**config.mk**
```make
export PLATFORM = ihp-sg13g2
export DESIGN_NAME = operand_fetch
export DESIGN_NICKNAME = d
export VERILOG_FILES = /design/src/rtl/proc_pkg.sv /design/src/rtl/operand_fetch_scoreboard.sv /design/src/rtl/operand_fetch.sv
export SDC_FILE = /design/constraint.sdc
export NUM_CORES = 1
export LEC_CHECK = 0
export BUFFER_PORTS_ARGS = -buffer_cell sg13g2_buf_2
export CORE_MARGIN = 20
export CORE_UTILIZATION = 30
export CTS_CLUSTER_DIAMETER = 120
export DETAILED_ROUTE_END_ITERATION = 7
export PLACE_DENSITY = 0.62
export SLEW_MARGIN = 0
export SYNTH_ARGS = -nofsm -noshare
export SYNTH_HDL_FRONTEND = slang
export SYNTH_SLANG_ARGS = --single-unit
```
**constraint.sdc**
```tcl
create_clock -name clk -period 1.4 [get_ports clk]
set_clock_uncertainty 0.05 [all_clocks]
set_input_delay 0 -clock clk [delete_from_list [all_inputs] [get_ports clk]]
set_output_delay 0 -clock clk [all_outputs]
set_load 0.03 [all_outputs]
```
**src/rtl/proc_pkg.sv**
```systemverilog
// rtl/proc_pkg.sv - shared widths, instruction field layout and opcode class helpers
package proc_pkg;

  localparam int DATA_W = 16;
  localparam int ADDR_W = 5;
  localparam int OPC_W  = 6;
  localparam int IMM_W  = 5;
  localparam int NREG   = 1 << ADDR_W;

  localparam int OPC_MSB = 15;
  localparam int OPC_LSB = 10;
  localparam int RD_MSB  = 9;
  localparam int RD_LSB  = 5;
  localparam int RS2_MSB = 4;
  localparam int RS2_LSB = 0;

  localparam logic [OPC_W-1:0] OPC_NOP        = 6'h00;
  localparam logic [OPC_W-1:0] OPC_IMM_MASK   = 6'b100000;
  localparam logic [OPC_W-1:0] OPC_STORE_MASK = 6'b110000;

  typedef struct packed {
    logic              valid;
    logic [OPC_W-1:0]  opcode;
    logic [ADDR_W-1:0] dest;
    logic              wb_en;
    logic [DATA_W-1:0] op_a;
    logic [DATA_W-1:0] op_b;
  } id_ex_t;

  function automatic logic opc_is_nop(input logic [OPC_W-1:0] opc);
    return opc == OPC_NOP;
  endfunction

  function automatic logic opc_is_imm(input logic [OPC_W-1:0] opc);
    return (opc & OPC_IMM_MASK) == OPC_IMM_MASK;
  endfunction

  function automatic logic opc_is_store(input logic [OPC_W-1:0] opc);
    return (opc & OPC_STORE_MASK) == OPC_STORE_MASK;
  endfunction

  function automatic logic opc_writes_reg(input logic [OPC_W-1:0] opc);
    return !opc_is_nop(opc) && !opc_is_store(opc);
  endfunction

  function automatic logic [DATA_W-1:0] sext_imm(input logic [IMM_W-1:0] imm);
    return {{(DATA_W-IMM_W){imm[IMM_W-1]}}, imm};
  endfunction

endpackage

```
**src/rtl/operand_fetch_scoreboard.sv**
```systemverilog
// rtl/operand_fetch_scoreboard.sv - per-register busy bits with writeback-bypassed lookup
module operand_fetch_scoreboard
  import proc_pkg::*;
(
  input  logic              clk,
  input  logic              rst_n,
  input  logic              set_en,
  input  logic [ADDR_W-1:0] set_idx,
  input  logic              clr_en,
  input  logic [ADDR_W-1:0] clr_idx,
  input  logic [ADDR_W-1:0] look_idx_a,
  input  logic [ADDR_W-1:0] look_idx_b,
  output logic              busy_a,
  output logic              busy_b
);

  logic [NREG-1:0] busy_q;
  logic [NREG-1:0] busy_d;

  // Set is applied after clear so a new writer keeps the register busy.
  always_comb begin
    busy_d = busy_q;
    if (clr_en) busy_d[clr_idx] = 1'b0;
    if (set_en) busy_d[set_idx] = 1'b1;
  end

  always_ff @(posedge clk or negedge rst_n) begin
    if (!rst_n) busy_q <= '0;
    else        busy_q <= busy_d;
  end

  // A write landing this cycle already frees the register for its readers.
  assign busy_a = busy_q[look_idx_a] && !(clr_en && (clr_idx == look_idx_a));
  assign busy_b = busy_q[look_idx_b] && !(clr_en && (clr_idx == look_idx_b));

endmodule

```
**src/rtl/operand_fetch.sv**
```systemverilog
// rtl/operand_fetch.sv - decode, hazard stall, operand bypass and ID/EX register
module operand_fetch
  import proc_pkg::*;
(
  input  logic              clk,
  input  logic              rst_n,
  input  logic              if_valid,
  input  logic [DATA_W-1:0] if_instr,
  output logic              if_ready,
  output logic [ADDR_W-1:0] rf_rd_addr1,
  output logic [ADDR_W-1:0] rf_rd_addr2,
  input  logic [DATA_W-1:0] rf_rd_data1,
  input  logic [DATA_W-1:0] rf_rd_data2,
  input  logic              wb_en,
  input  logic [ADDR_W-1:0] wb_dest,
  input  logic [DATA_W-1:0] wb_data,
  output logic              ex_valid,
  input  logic              ex_ready,
  output logic [OPC_W-1:0]  ex_opcode,
  output logic [ADDR_W-1:0] ex_dest,
  output logic              ex_wb_en,
  output logic [DATA_W-1:0] ex_op_a,
  output logic [DATA_W-1:0] ex_op_b
);

  logic [OPC_W-1:0]  dec_opc;
  logic [ADDR_W-1:0] dec_rd;
  logic [ADDR_W-1:0] dec_rs2;
  logic              dec_nop;
  logic              dec_imm;
  logic              dec_wb_en;
  logic              busy_rd;
  logic              busy_rs2;
  logic              hazard;
  logic              accept;
  logic [DATA_W-1:0] opnd_a;
  logic [DATA_W-1:0] opnd_b;
  id_ex_t            ex_q;
  id_ex_t            ex_d;

  assign dec_opc   = if_instr[OPC_MSB:OPC_LSB];
  assign dec_rd    = if_instr[RD_MSB:RD_LSB];
  assign dec_rs2   = if_instr[RS2_MSB:RS2_LSB];
  assign dec_nop   = opc_is_nop(dec_opc);
  assign dec_imm   = opc_is_imm(dec_opc);
  assign dec_wb_en = opc_writes_reg(dec_opc);

  assign rf_rd_addr1 = dec_rd;
  assign rf_rd_addr2 = dec_rs2;

  operand_fetch_scoreboard u_scoreboard (
    .clk        (clk),
    .rst_n      (rst_n),
    .set_en     (accept && dec_wb_en),
    .set_idx    (dec_rd),
    .clr_en     (wb_en),
    .clr_idx    (wb_dest),
    .look_idx_a (dec_rd),
    .look_idx_b (dec_rs2),
    .busy_a     (busy_rd),
    .busy_b     (busy_rs2)
  );

  // rd is always read as operand A, so that term also covers the WAW case.
  assign hazard   = !dec_nop && (busy_rd || (!dec_imm && busy_rs2) || (dec_wb_en && busy_rd));
  assign if_ready = !hazard && (!ex_q.valid || ex_ready);
  assign accept   = if_valid && if_ready;

  always_comb begin
    opnd_a = (wb_en && (wb_dest == dec_rd)) ? wb_data : rf_rd_data1;
    if (dec_imm)                            opnd_b = sext_imm(dec_rs2);
    else if (wb_en && (wb_dest == dec_rs2)) opnd_b = wb_data;
    else                                    opnd_b = rf_rd_data2;
  end

  always_comb begin
    ex_d = ex_q;
    if (accept) begin
      ex_d.valid  = 1'b1;
      ex_d.opcode = dec_opc;
      ex_d.dest   = dec_rd;
      ex_d.wb_en  = dec_wb_en;
      ex_d.op_a   = opnd_a;
      ex_d.op_b   = opnd_b;
    end else if (ex_ready) begin
      ex_d.valid = 1'b0;
    end
  end

  always_ff @(posedge clk or negedge rst_n) begin
    if (!rst_n) ex_q <= '0;
    else        ex_q <= ex_d;
  end

  assign ex_valid  = ex_q.valid;
  assign ex_opcode = ex_q.opcode;
  assign ex_dest   = ex_q.dest;
  assign ex_wb_en  = ex_q.wb_en;
  assign ex_op_a   = ex_q.op_a;
  assign ex_op_b   = ex_q.op_b;

endmodule

```
# Word-level counts from Yosys, hierarchy flattened
# Cells that the tools add are included.
op_classes:
  eq_ne: 3
  reduce_logical: 25
  n_mux: 15
  bitwise_logic: 3
  n_lt_le_gt_ge: 5
op_table:
  columns: ["op", "n"]
  rows:
  - ["two-way mux 32 bit", 2]
  - ["two-way mux 16 bit", 3]
  - ["AND 32 bit", 1]
  - ["inverter 32 bit", 1]
  - ["bitwise OR 32 bit", 1]
  - ["less-than comparator 5 x 6 -> 1 bit, second input constant", 3]
  - ["logical AND 1 bit", 13]
  - ["binary-select mux 1 bit (select 5 bit)", 2]
  - ["demux 1 bit (select 5 bit)", 2]
  - ["== test 5 bit", 2]
  - [">= comparator 5 x 1 -> 1 bit, second input constant", 2]
  - ["logical NOT 1 bit", 7]
  - ["logical NOT 6 bit", 1]
  - ["two-way mux 1 bit", 6]
  - ["logical OR 1 bit", 3]
  - ["== test 2 bit, second input constant", 1]
  - ["nonzero test 2 bit", 1]
totals:
  reg_bits: 77
  wordCells: 58
  in_bits: 74
  out_inout_bits: 56

# Logic depth before layout (Yosys ltp)
# Gate-level depths: netlist of run 1.
depth:
  word_depth: 13
  ltp_mapped: 12
  ltp_nobuf: 7

# Modules after synthesis
# Synthesis of run 1 repeated with hierarchy kept, for this count alone.
unflattened:
  hier_cells: 472
  area_unflattened_um2: 8213.2
by_module_without_submodules:
  columns: ["mod", "seq_area_each_um2", "cells_each", "area_each_um2", "n_inst"]
  rows:
  - ["operand_fetch", 2204.5, 248, 4348.5, 1]
  - ["operand_fetch_scoreboard", 1567.6, 224, 3864.7, 1]

# Least setup slack after synthesis of run 1
# OpenSTA, ideal clock, no wires.
synth_timing:
  kind: "input-to-reg"
  startpoint: "input port if_instr[5]"
  endpoint: "register u_scoreboard.busy_q[2]"
  setup_time_ps: 129
  n_path_buf: 5
  t_arrival_ps: 1215
  path_stages: 12
  required_time_ps: 1221
  path_slack_ps: 5
  cell_sequence: "buf_2 > xor2_1 > nor4_2 > and3_1 > buf_8 > nor3_1 > a221oi_1 > nand3_1 > buf_4 > buf_16 > buf_8 > o21ai_1"
synth_via:
  elab_chain_cells: 12
  elab_cells_between_ends: 21
  cone_classes: "2 x order compare; 1 x eq/ne; 5 x mux; 1 x bitwise; 12 x reduce/logical"
synth_rtl:
  columns: ["item", "line", "source"]
  rows:
  - ["start, declared", "operand_fetch.sv:8", "input logic [DATA_W-1:0] if_instr,"]
  - ["parallel branches: the longest is 11 deep, another holds binary-select mux 1 bit (select 5 bit)", null, null]
  - ["two-way mux 32 bit *", "operand_fetch_scoreboard.sv:24", "if (set_en) busy_d[set_idx] = 1'b1;"]
  - ["net u_scoreboard.busy_d[2]", "operand_fetch_scoreboard.sv:18", "logic [NREG-1:0] busy_d;"]
  - ["end signal, assigned", "operand_fetch_scoreboard.sv:29", "else busy_q <= busy_d;"]
  - ["end, declared", "operand_fetch_scoreboard.sv:17", "logic [NREG-1:0] busy_q;"]
# Mark *: on every way through the listed nets, which the timed path passes. The select of a mux whose other input is x is not followed.
# A chain may end at the register's enable or synchronous reset.

# Worst setup path in the final report of run 1
layout_timing:
  startpoint: "register u_scoreboard.busy_q[20]"
  endpoint: "register ex_q, in the netlist ex_op_b[7]"
layout_via:
  elab_chain_cells: 10
  elab_cells_between_ends: 14
  cone_classes: "4 x mux; 10 x reduce/logical"
layout_rtl:
  columns: ["item", "line", "source"]
  rows:
  - ["binary-select mux 1 bit (select 5 bit)", "operand_fetch_scoreboard.sv:34", "assign busy_b = busy_q[look_idx_b] && !(clr_en && (clr_idx == look_idx_b));"]
  - ["two-way mux 1 bit (implied by the code)", "operand_fetch_scoreboard.sv:34", null]
  - ["logical AND 1 bit", "operand_fetch_scoreboard.sv:34", null]
  - ["logical AND 1 bit", "operand_fetch.sv:65", "assign hazard = !dec_nop && (busy_rd || (!dec_imm && busy_rs2) || (dec_wb_en && busy_rd));"]
  - ["logical OR 1 bit", "operand_fetch.sv:65", null]
  - ["logical OR 1 bit *", "operand_fetch.sv:65", null]
  - ["logical AND 1 bit *", "operand_fetch.sv:65", null]
  - ["logical NOT 1 bit *", "operand_fetch.sv:66", "assign if_ready = !hazard && (!ex_q.valid || ex_ready);"]
  - ["logical AND 1 bit *", "operand_fetch.sv:66", null]
  - ["logical AND 1 bit *", "operand_fetch.sv:67", "assign accept = if_valid && if_ready;"]
  - ["end signal, assigned", "operand_fetch.sv:91", "if (!rst_n) ex_q <= '0;"]
  - ["end signal, assigned", "operand_fetch.sv:92", "else ex_q <= ex_d;"]
  - ["end, declared", "operand_fetch.sv:38", "id_ex_t ex_q;"]
# Mark *: on every way between the ends. The rest lies on a longest branch, timed or not. The select of a mux whose other input is x is not followed.

==> results by group, run 1 <==
Global routing
  • Largest net degree at the start of global routing: 17
  • Initial antenna violation count: 0
  • Gr usage total: under 10%
  • Total gr overflow: 0
  • First-pass GRT wire length: roughly 34,000 um
  • Vias in the first global route: 4,636

Timing
  • F_max: approximately 630 MHz
  • Hold Fails Final Rpt: 0
  • Least-Margin Pin Slew: roughly 0.44 ns
  • Slew Viols, Final: 0
  • Tcrit/Tclk final: 113.9%
  • Final setup TNS: -12.33 ns
  • Final worst slack: -0.1947 ns
  • Final min period: 1.595 ns
  • Final setup viols: 78
  • Slew headroom: around 82%
  • Max-fanout violation count: 1
  • RSZ-0062 raised after global routing: true

Clocking
  • Clock transition at path regs: 0.03 ns
  • Clk buf depth: 2
  • Latest clock arrival within the worst-skew pair: 0.29 ns
  • H-tree levels: 4
  • Clk root buf: buf_8
  • CTS Buf Count: 17
  • Clk sinks: slightly below 80
  • CTS tree: built

Route
  • Remaining antenna violation count: 0
  • Initial drt markers: 195
  • 1st-pass router iterations: 4
  • Post-DR wirelength/cell: between 30 and 40 um
  • Routed wire length: 23,260 um
  • DRC: 0
  • DR WL Metal3: 10,880 um
  • Vias/cell: 6.056
  • DR WL Metal4: approximately 900 um
  • Metal2 WL: 11,460 um
  • Via count: approximately 4,300

Die
  • Core area: 0.02707 sq mm
  • Starting Density: 30.94%
  • Row count: 43
  • Die height: 207.1 um
  • Die Wd: slightly above 200 um
  • Total die area: 0.04288 sq mm
  • Io pins: between 100 and 150
  • Tap Count: 0

Run status
  • Status: finished, violations left
  • Failing checks: fanout limit, setup timing

Yosys
  • Share of the synthesized area in the top cell type: a little under half
  • Post-Syn Area per Cell: 19.21 sq um
  • Post-synth top area cell: dfrbpq_1
  • Register area share after synthesis: a little under half
  • Commonest cells post-synth: mux2_1 (97), o21ai_1 (78), dfrbpq_1 (77)
  • Predominant post-synthesis flop cell: dfrbpq_1
  • Top-count cell post-synth: mux2_1
  • Mapped cell area: 0.008375 sq mm
  • Syn Nets: 510
  • Synth warn: 1
  • Seq cells post-synth: a little under 80
  • Synth area leaders: dfrbpq_1 (45%), mux2_1 (21%), o21ai_1 (8.4%)
  • Synth cell types: 29
  • Synthesized instance count: roughly 440

Layout
  • Ant. Diodes: 0
  • Area Growth Syn to Fin: 41.90%
  • Fin area: 0.01188 sq mm
  • Nets: 791
  • Share of cells above drive strength 1: 26.60%

Placement
  • Post-DP HPWL: approximately 18,000 um
  • Port Buffer Count: 129
  • Placed inst area: 0.01013 sq mm
  • Routability cong.: between 0.5 and 0.6

Worst setup path
  • CP startpoint kind: flip-flop
  • Reg2reg path depth: 10
  • CP required: 1.52 ns
  • Worst Setup Path Type: reg -> reg
  • Critical Path AT: 1.72 ns
  • Critical path peak fanout: 8
  • CP Capture Type: flip-flop

Run
  • Max cap viols: 0

Worst hold path
  • Hold path depth: 5
  • Hold WC Path Type: in -> reg

Power
  • Peak supply drop: 6.525 mV
  • Switching Fraction: between 20% and 30%
  • Leak pwr: about 1100 nW
  • Int Power: 0.006699 W
  • Reg power frac: 46.0%
  • Combinational power share: 26.3%
  • Pwr Density: 745.9 mW/mm^2
  • Switch Pwr: 0.002164 W
  • Clock power share: 27.7%
flip-flops by register name, summed over array words and instances (netlist names):
signal / flops
ex_op_b: 16
ex_dest: 5
ex_wb_en: 1
ex_valid: 1
ex_op_a: 16
u_scoreboard.busy_q: 32
ex_opcode: 6
kinds of logic (layout without fill, tap and decap cells):
logic type                count (synthesis)  after routing  synth area share, %
AOI/OAI and AO/OA                        90             90                10.05
xor gates and xnor gates                 10             10                1.733
buffers and inverters                    69            351                8.774
DFF                                      77             77                45.04
muxes                                   105            105                24.65
and+or+nand+nor                          85             85                9.749
stage by stage:
| stage | hold WS (ns) | power, W | std cells | util (%) | setup WS (ns) |
|---|---|---|---|---|---|
| 2_1_floorplan | 0.04701 | 0.005303 | 436 | - | 0.005193 |
| 3_3_place_gp | 0.1534 | 0.006163 | 649 | 37.40 | -0.2088 |
| 3_5_place_dp | 0.1606 | 0.006200 | 649 | 37.40 | -0.2668 |
| 4_1_cts | 0.01074 | 0.008842 | 715 | 43.37 | -0.1825 |
| 5_1_grt | 0.01486 | 0.009215 | 718 | 43.90 | -0.3055 |
| 6_report | 0.03116 | 0.008864 | 718 | 43.90 | -0.1947 |
power by group through the flow:
stage	Combinational, W	Sequential [W]	Clock (W)
CTS	0.00226	0.00408	0.00250
global placement	0.00208	0.00408	0
floorplan	0.000876	0.00443	0
global route	0.00248	0.00413	0.00260
detailed placement	0.00211	0.00409	0
finish	0.00233	0.00408	0.00245
layout by cell type, fill, tap and decap left out, types with 8 or more instances in the layout:
master,n
nand3_1,37
a22oi_1,8
nor2b_1,9
inv_1,19
dlygate4sd3_1,41
mux4_1,8
mux2_1,97
dfrbpq_1,73
buf_16,22
buf_8,13
buf_1,109
xor2_1,8
o21ai_1,78
buf_2,143
path summary, 6_finish.rpt:
kind                                          from                 endpoint  slack [ns]
hold / removal                      rf_rd_data2[9]               ex_op_b[9]        0.03
min in group asynchronous                    rst_n  u_scoreboard.busy_q[13]        0.05
setup / recovery           u_scoreboard.busy_q[20]               ex_op_b[7]       -0.19
max in group asynchronous                    rst_n               ex_dest[0]        0.89
hold reg to reg                       ex_opcode[3]             ex_opcode[3]        0.27
setup reg to reg           u_scoreboard.busy_q[20]               ex_op_b[7]       -0.19
layout make-up:
class	instances	area, sq um
Clock buffer	17	749.3
Clock inverter	3	16.33
Fill cell	1546	15190
Inverter	16	87.09
Multi-Input combinational cell	290	3881
Sequential cell	77	3779
Timing Repair Buffer	315	3371
critical path: stages, from the launching register on:
cell	delay [ns]
dfrbpq_2	0.19
buf_1	0.08
mux2_1	0.12
a22oi_1	0.11
nand4_1	0.14
a221oi_1	0.20
nand3_1	0.13
buf_1	0.10
buf_8	0.12
buf_8	0.09
mux2_1	0.13
per-layer routing:
layer	vias up	share of wire, %	global-route usage, %
Metal3	121	47	11.66
Metal4	2	3.9	0.2825
Metal2	2038	49	17.54
Metal1	2187	-	-
Metal5	-	0	0
repair_timing:
item,in CTS,in global routing
gates cloned,0,0
endpoints found under the setup margin,78,78
endpoints found under the hold margin,25,0
setup buffers,5,3
pin swaps,18,13
gates resized for setup,19,10
hold buffers,41,0
Power figures use the tool's default switching activity.
==> inputs of run 2 (changes only) <==
--- a/config.mk
+++ b/config.mk
@@ -11,6 +11,7 @@
 export CTS_CLUSTER_DIAMETER = 120
 export DETAILED_ROUTE_END_ITERATION = 7
 export PLACE_DENSITY = 0.62
+export SETUP_SLACK_MARGIN = 0.5
 export SLEW_MARGIN = 0
 export SYNTH_ARGS = -nofsm -noshare
 export SYNTH_HDL_FRONTEND = slang
==> run 2 against run 1 <==
The flow finishes with violations (hold timing, fanout limit, setup timing). Core utilization up 0.15 points. Final cell count is 0.84% lower. Non-clock buffer count down 6. Fmax fell by 0.78%. Global-route usage grew 0.18 points. Largest cell class unchanged.
==> results by group, run 2 (synthesis results as in run 1) <==
Run status
  • Status: finished, violations left
  • Failing checks: hold timing, fanout limit, setup timing

Layout
  • Commonest non-fill, non-tap cells in the layout: buf_2 (147), buf_1 (99), mux2_1 (97)
  • Max reg flops: 32 (unchanged)
  • Commonest non-fill, non-tap cell in the layout: buf_2
  • Area Growth Syn to Fin: 42.37%
  • Biggest register: u_scoreboard.busy_q
  • Nets: 785 (-0.76%)
  • Ant. Diodes: 0 (unchanged)
  • Fin cells: 712 (-0.84%)
  • Share of cells above drive strength 1: 28.23% (+1.6 points)
  • Fin area: 0.01192 sq mm (+0.34%)

Worst setup path
  • CP startpoint kind: flip-flop
  • Crit Reg-Reg Endpoint: ex_dest[2]
  • Critical Path AT: 1.56 ns (-0.16 ns)
  • Reg2reg path depth: 11 (+1)
  • Reg2reg setup slack: -0.21 ns (about the same)
  • Worst Setup Path Type: reg -> out
  • Worst R2R Start: u_scoreboard.busy_q[4]
  • Critical Path Start: u_scoreboard.busy_q[4]
  • Critical path peak fanout: 3 (-5)
  • CP Capture Type: primary output
  • CP required: 1.35 ns (-0.17 ns)

Global routing
  • Largest net degree at the start of global routing: 17 (unchanged)
  • Vias in the first global route: 4,574 (-1.3%)
  • First-pass GRT wire length: 35,040 um (+2.0%)
  • Initial antenna violation count: 0 (unchanged)
  • Gr usage total: 7.380% (+0.18 points)
  • Total gr overflow: 0 (unchanged)

Worst hold path
  • Hold path depth: 3 (-2)
  • Hold Startpoint: ex_ready
  • Worst Hold End: ex_valid
  • Hold WC Path Type: in -> reg

Die
  • Tap Count: 0 (unchanged)
  • Row count: 43 (unchanged)
  • Io pins: 130 (unchanged)
  • Starting Density: 30.94% (unchanged)
  • Die Wd: 207.1 um (unchanged)
  • Core area: 0.02707 sq mm (unchanged)
  • Total die area: 0.04288 sq mm (unchanged)
  • Die height: 207.1 um (unchanged)

Timing
  • Slew headroom: 82.80% (+0.30 points)
  • Hold Fails Final Rpt: 1 (+1)
  • Final setup viols: 78 (unchanged)
  • Tcrit/Tclk final: 114.8% (+0.89 points)
  • Final worst slack: -0.2073 ns (-0.01253 ns)
  • Least-Margin Pin Slew: 0.4312 ns (-0.007630 ns)
  • F_max: 622.2 MHz (-0.78%)
  • Final setup TNS: -11.89 ns (+0.4395 ns)
  • Final min period: 1.607 ns (+0.01253 ns)
  • Max-fanout violation count: 1 (unchanged)
  • Slew Viols, Final: 0 (unchanged)
  • Hold Slack: -0.1178 ns (-0.1490 ns)
  • RSZ-0062 raised after global routing: true

Placement
  • Port Buffer Count: 129 (unchanged)
  • Routability cong.: 0.5539 (+9.3%)
  • Placed inst area: 0.01004 sq mm (-0.81%)
  • Post-DP HPWL: 18,160 um (+0.23%)
  • Placed cells: 642 (-1.1%)
  • Place WS: -0.3704 ns (-0.1036 ns)

Route
  • Initial drt markers: 278 (+43%)
  • Via count: 4,466 (+2.7%)
  • DRC: 0 (unchanged)
  • Remaining antenna violation count: 0 (unchanged)
  • Vias/cell: 6.272 (+3.6%)
  • Post-DR wirelength/cell: 34.11 um (+5.3%)
  • 1st-pass router iterations: 4 (unchanged)
  • Routed wire length: 24,290 um (+4.4%)

Clocking
  • Clock transition at path regs: 0.03 ns (about the same)
  • Clk root buf: buf_8
  • CTS Buf Count: 17 (unchanged)
  • Latest clock arrival within the worst-skew pair: 0.30 ns (about the same)
  • H-tree levels: 4 (unchanged)
  • Clk sinks: 77 (unchanged)
  • CTS Hold Bufs: 42 (+2.4%)
  • Clk buf depth: 2 (unchanged)
  • CTS tree: built

Power
  • Design Power: 0.008929 W (+0.73%)
  • Leak pwr: 1057 nW (-0.35%)
  • Pwr Density: 748.8 mW/mm^2 (+0.40%)
  • Reg power frac: 46.0% (about the same)
  • Combinational power share: 26.4% (about the same)
  • Peak supply drop: 10.20 mV (+56%)
  • Int Power: 0.006723 W (+0.35%)
  • Switch Pwr: 0.002205 W (+1.9%)
  • Clock power share: 27.6% (about the same)
  • Switching Fraction: 24.70% (+0.29 points)

Run
  • Max cap viols: 0 (unchanged)
==> run 2: cell types whose count changed in the layout (fill, tap and decap cells not counted), sizes merged <==
cell and delta:
dlygate4sd3 +1, buf -7
==> run 2: layer usage <==
metal / vias to the layer above / part of all wire [%] / global-route usage (%) / wire, um
Metal5: - / 0.14 / 0 / 35
Metal4: 3 / 5.4 / 0.2721 / 1300
Metal1: 2188 / - / - / -
Metal2: 2128 / 49 / 18.07 / 11800
Metal3: 147 / 46 / 11.88 / 11150
==> run 2: how the worst max path moves through the flow <==
| stage | endpoint | slack, ns | cells past startpoint |
|---|---|---|---|
| final | if_ready | -0.21 | 10 |
| after global routing | ex_dest[2] | -0.29 | 11 |
| after CTS | if_ready | -0.16 | 9 |
| after detailed placement | ex_dest[4] | -0.37 | 11 |
| after global placement | u_scoreboard.busy_q[27] | -0.21 | 10 |
| after floorplan | u_scoreboard.busy_q[2] | 0.05 | 12 |
==> run 2: through the flow <==
step / hold WS, ns / util (%)
finish: -0.1178 / 44.05
global route: -0.1321 / 44.05
CTS: -0.1398 / 43.85
detailed placement: 0.1463 / 37.10
global placement: 0.1483 / 37.05
floorplan: 0.04701 / -
==> run 2: what timing repair did <==
item | CTS | global route
setup endpoints to repair | 78 | 78
gates resized for setup | 43 | 2
setup buffers | 7 | 1
pin swaps | 14 | 8
gates cloned | 0 | 0
endpoints found under the hold margin | 29 | 1
==> run 2: worst max-delay path, stage by stage (launching register included) <==
cell	delay (ns)
dfrbpq_2	0.19
mux2_1	0.13
a22oi_1	0.09
nand4_1	0.15
a221oi_1	0.18
buf_2	0.12
buf_1	0.08
buf_1	0.07
buf_1	0.06
and2_2	0.11
buf_8	0.08
==> run 2: final cells by class <==
cell class,count,area [sq um]
fill,1558,15150
timing repair buffer,309,3402
clock inverter,3,16.33
inverter,16,87.09
clock buffer,17,749.3
sequential,77,3792
multi-input combinational,290,3877
==> run 2: power by group through the flow <==
| stage | registers [W] | logic [W] | clock network, W |
|---|---|---|---|
| final | 0.00411 | 0.00235 | 0.00247 |
| after global routing | 0.00416 | 0.00248 | 0.00257 |
| after CTS | 0.00411 | 0.00232 | 0.00249 |
| after detailed placement | 0.00412 | 0.00206 | 0 |
| after global placement | 0.00410 | 0.00204 | 0 |
| after floorplan | 0.00443 | 0.000916 | 0 |
==> inputs of run 3 (changes only) <==
--- a/config.mk
+++ b/config.mk
@@ -8,6 +8,7 @@
 export BUFFER_PORTS_ARGS = -buffer_cell sg13g2_buf_2
 export CORE_MARGIN = 20
 export CORE_UTILIZATION = 30
+export CTS_BUF_LIST = sg13g2_buf_2 sg13g2_buf_4 sg13g2_buf_8
 export CTS_CLUSTER_DIAMETER = 120
 export DETAILED_ROUTE_END_ITERATION = 7
 export PLACE_DENSITY = 0.62
@@ -16,3 +17,4 @@
 export SYNTH_ARGS = -nofsm -noshare
 export SYNTH_HDL_FRONTEND = slang
 export SYNTH_SLANG_ARGS = --single-unit
+export TNS_END_PERCENT = 10
==> run 3 against run 2 <==
Global-route usage decreased by 0.36 points. Critical path type is now reg -> reg. Critical path depth decreased by 1. Largest cell class unchanged. Sequential power about the same. Combinational power decreased by 4%. Core utilization decreased by 2.8 points. Fmax increased by 8.7%. The run still ends with hold timing, fanout limit, setup timing unresolved.
==> results by group, run 3 (synthesis results as in run 1) <==
Run status
  • Status: finished, violations left
  • Failing checks: hold timing, fanout limit, setup timing

Layout
  • Max reg flops: 32 (unchanged)
  • Final Core Density: 41.28% (-2.8 points)
  • Nets: 763 (-2.8%)
  • Share of cells above drive strength 1: 30.43% (+2.2 points)
  • Area Growth Syn to Fin: 33.45%
  • Commonest non-fill, non-tap cell in the layout: buf_2
  • Ant. Diodes: 0 (unchanged)
  • Fin area: 0.01118 sq mm (-6.3%)
  • Biggest register: u_scoreboard.busy_q
  • Commonest non-fill, non-tap cells in the layout: buf_2 (144), buf_1 (102), mux2_1 (97)

Timing
  • Hold Fails Final Rpt: 1 (unchanged)
  • Final worst slack: -0.07836 ns (+0.1289 ns)
  • Least-Margin Pin Slew: 0.3759 ns (-0.05531 ns)
  • RSZ-0062 raised after global routing: true
  • Final setup TNS: -3.927 ns (+7.964 ns)
  • Max-fanout violation count: 1 (unchanged)
  • Tcrit/Tclk final: 105.6% (-9.2 points)
  • Final min period: 1.478 ns (-0.1289 ns)
  • Slew Viols, Final: 0 (unchanged)
  • Hold Slack: -0.04174 ns (+0.07606 ns)
  • Final setup viols: 75 (-3.8%)
  • Slew headroom: 85.01% (+2.2 points)
  • F_max: 676.4 MHz (+8.7%)

Worst setup path
  • CP most frequent cell: mux2_1
  • WP buf/inv: 3 (-2)
  • CP required: 1.46 ns (+0.11 ns)
  • CP Capture Type: flip-flop
  • Largest delay share family, worst path: buffers and inverters
  • Slowest CP cell: dfrbpq_2
  • CP cell instances: mux2_1 -> a22oi_1 -> nand4_1 -> a221oi_1 -> nand3_1 -> buf_4 -> buf_16 -> buf_8 -> mux2_1
  • CP peak stage delay: 0.20 ns (about the same)
  • Critical Path AT: 1.53 ns (-0.03 ns)
  • Worst Setup Path Type: reg -> reg
  • CP startpoint kind: flip-flop
  • Critical path peak fanout: 8 (+5)

Global routing
  • First-pass GRT wire length: 33,720 um (-3.8%)
  • Total gr overflow: 0 (unchanged)
  • Largest net degree at the start of global routing: 17 (unchanged)
  • Vias in the first global route: 4,525 (-1.1%)
  • Gr usage total: 7.022% (-0.36 points)
  • Initial antenna violation count: 0 (unchanged)

Power
  • Leak pwr: 1085 nW (+2.6%)
  • Peak supply drop: 8.325 mV (-18%)
  • Pwr Density: 703.8 mW/mm^2 (-6.0%)

Clocking
  • CTS Buf Count: 17 (unchanged)
  • Latest clock arrival within the worst-skew pair: 0.23 ns (-0.07 ns)
  • CTS tree: built
  • Clock transition at path regs: 0.03 ns (about the same)
  • Clk root buf: buf_8
  • Clk buf depth: 2 (unchanged)
  • H-tree levels: 4 (unchanged)
  • Clk sinks: 77 (unchanged)

Die
  • Tap Count: 0 (unchanged)
  • Die height: 207.1 um (unchanged)
  • Io pins: 130 (unchanged)
  • Die Wd: 207.1 um (unchanged)
  • Total die area: 0.04288 sq mm (unchanged)
  • Row count: 43 (unchanged)
  • Core area: 0.02707 sq mm (unchanged)
  • Starting Density: 30.94% (unchanged)

Route
  • 1st-pass router iterations: 4 (unchanged)
  • Routed wire length: 22,820 um (-6.0%)
  • Remaining antenna violation count: 0 (unchanged)
  • Post-DR wirelength/cell: 33.07 um (-3.0%)
  • Vias/cell: 6.235 (-0.60%)
  • Initial drt markers: 267 (-4.0%)
  • DRC: 0 (unchanged)
  • Via count: 4,302 (-3.7%)

Run
  • Max cap viols: 0 (unchanged)

Worst hold path
  • Hold WC Path Type: in -> reg

Placement
  • Port Buffer Count: 129 (unchanged)
  • Routability cong.: 0.5137 (-7.3%)
  • Placed inst area: 0.01013 sq mm (+0.87%)
  • Post-DP HPWL: 17,990 um (-0.95%)
[run 3: cell count changes in the layout (fill, tap and decap cells not counted), sizes merged]
| cell | before | now |
|---|---|---|
| buf | 284 | 287 |
| dlygate4sd3 | 42 | 17 |
[run 3: path summary, 6_finish.rpt]
path                                      endpoint                     from  slack (ns)  cells past startpoint
setup / recovery                        ex_op_a[7]  u_scoreboard.busy_q[16]       -0.08                      9
hold / removal                            ex_valid                 ex_ready       -0.04                      3
setup reg to reg                        ex_op_a[7]  u_scoreboard.busy_q[16]       -0.08                      9
hold reg to reg            u_scoreboard.busy_q[10]  u_scoreboard.busy_q[10]        0.26                      2
max in group asynchronous               ex_dest[4]                    rst_n        0.86                      2
min in group asynchronous              ex_op_b[10]                    rst_n        0.06                      2
[run 3: worst register-to-register path, stage by stage, from the launching register on]
cell and delay [ns]:
dfrbpq_2 0.20, mux2_1 0.12, a22oi_1 0.10, nand4_1 0.13, a221oi_1 0.18, nand3_1 0.14, buf_4 0.12, buf_16 0.09
buf_8 0.08, mux2_1 0.13
[run 3: routing by layer]
metal	up-vias	routed length [um]	global-route usage, %
Metal5	-	4	0
Metal4	2	607	0.1674
Metal3	125	10620	11.34
Metal2	2036	11580	17.24
Metal1	2139	-	-
[run 3: final cells by class]
class / instances / area, sq um
Clock buffer: 17 / 401.0
Clock inverter: 3 / 16.33
Fill cell: 1610 / 15900
Inverter: 16 / 87.09
Multi-Input combinational cell: 290 / 3896
Sequential cell: 77 / 3805
Timing Repair Buffer: 287 / 2972
[run 3: repair_timing]
action / in CTS / in global routing
resized for setup: 36 / 3
pin swaps: 6 / 2
hold endpoints to repair: 14 / 5
hold buffers: 11 / 6
setup buffers: 7 / 1
setup endpoints to repair: 78 / 78
[run 3: metrics by stage]
| step | total power [W] | hold slack (ns) | instances | setup WS [ns] |
|---|---|---|---|---|
| floorplan | 0.005342 | 0.04701 | 436 | 0.05192 |
| global placement | 0.006156 | 0.1613 | 645 | -0.1635 |
| detailed placement | 0.006190 | 0.1634 | 645 | -0.2024 |
| CTS | 0.007876 | -0.04895 | 683 | -0.05329 |
| global route | 0.008177 | -0.05339 | 690 | -0.1637 |
| finish | 0.007866 | -0.04174 | 690 | -0.07836 |
[run 3: where the power goes]
part	switching [W]	internal, W
Sequential	0.000281	0.00384
Clock	0.000598	0.000889
Combinational	0.00113	0.00112
Total	0.00201	0.00585
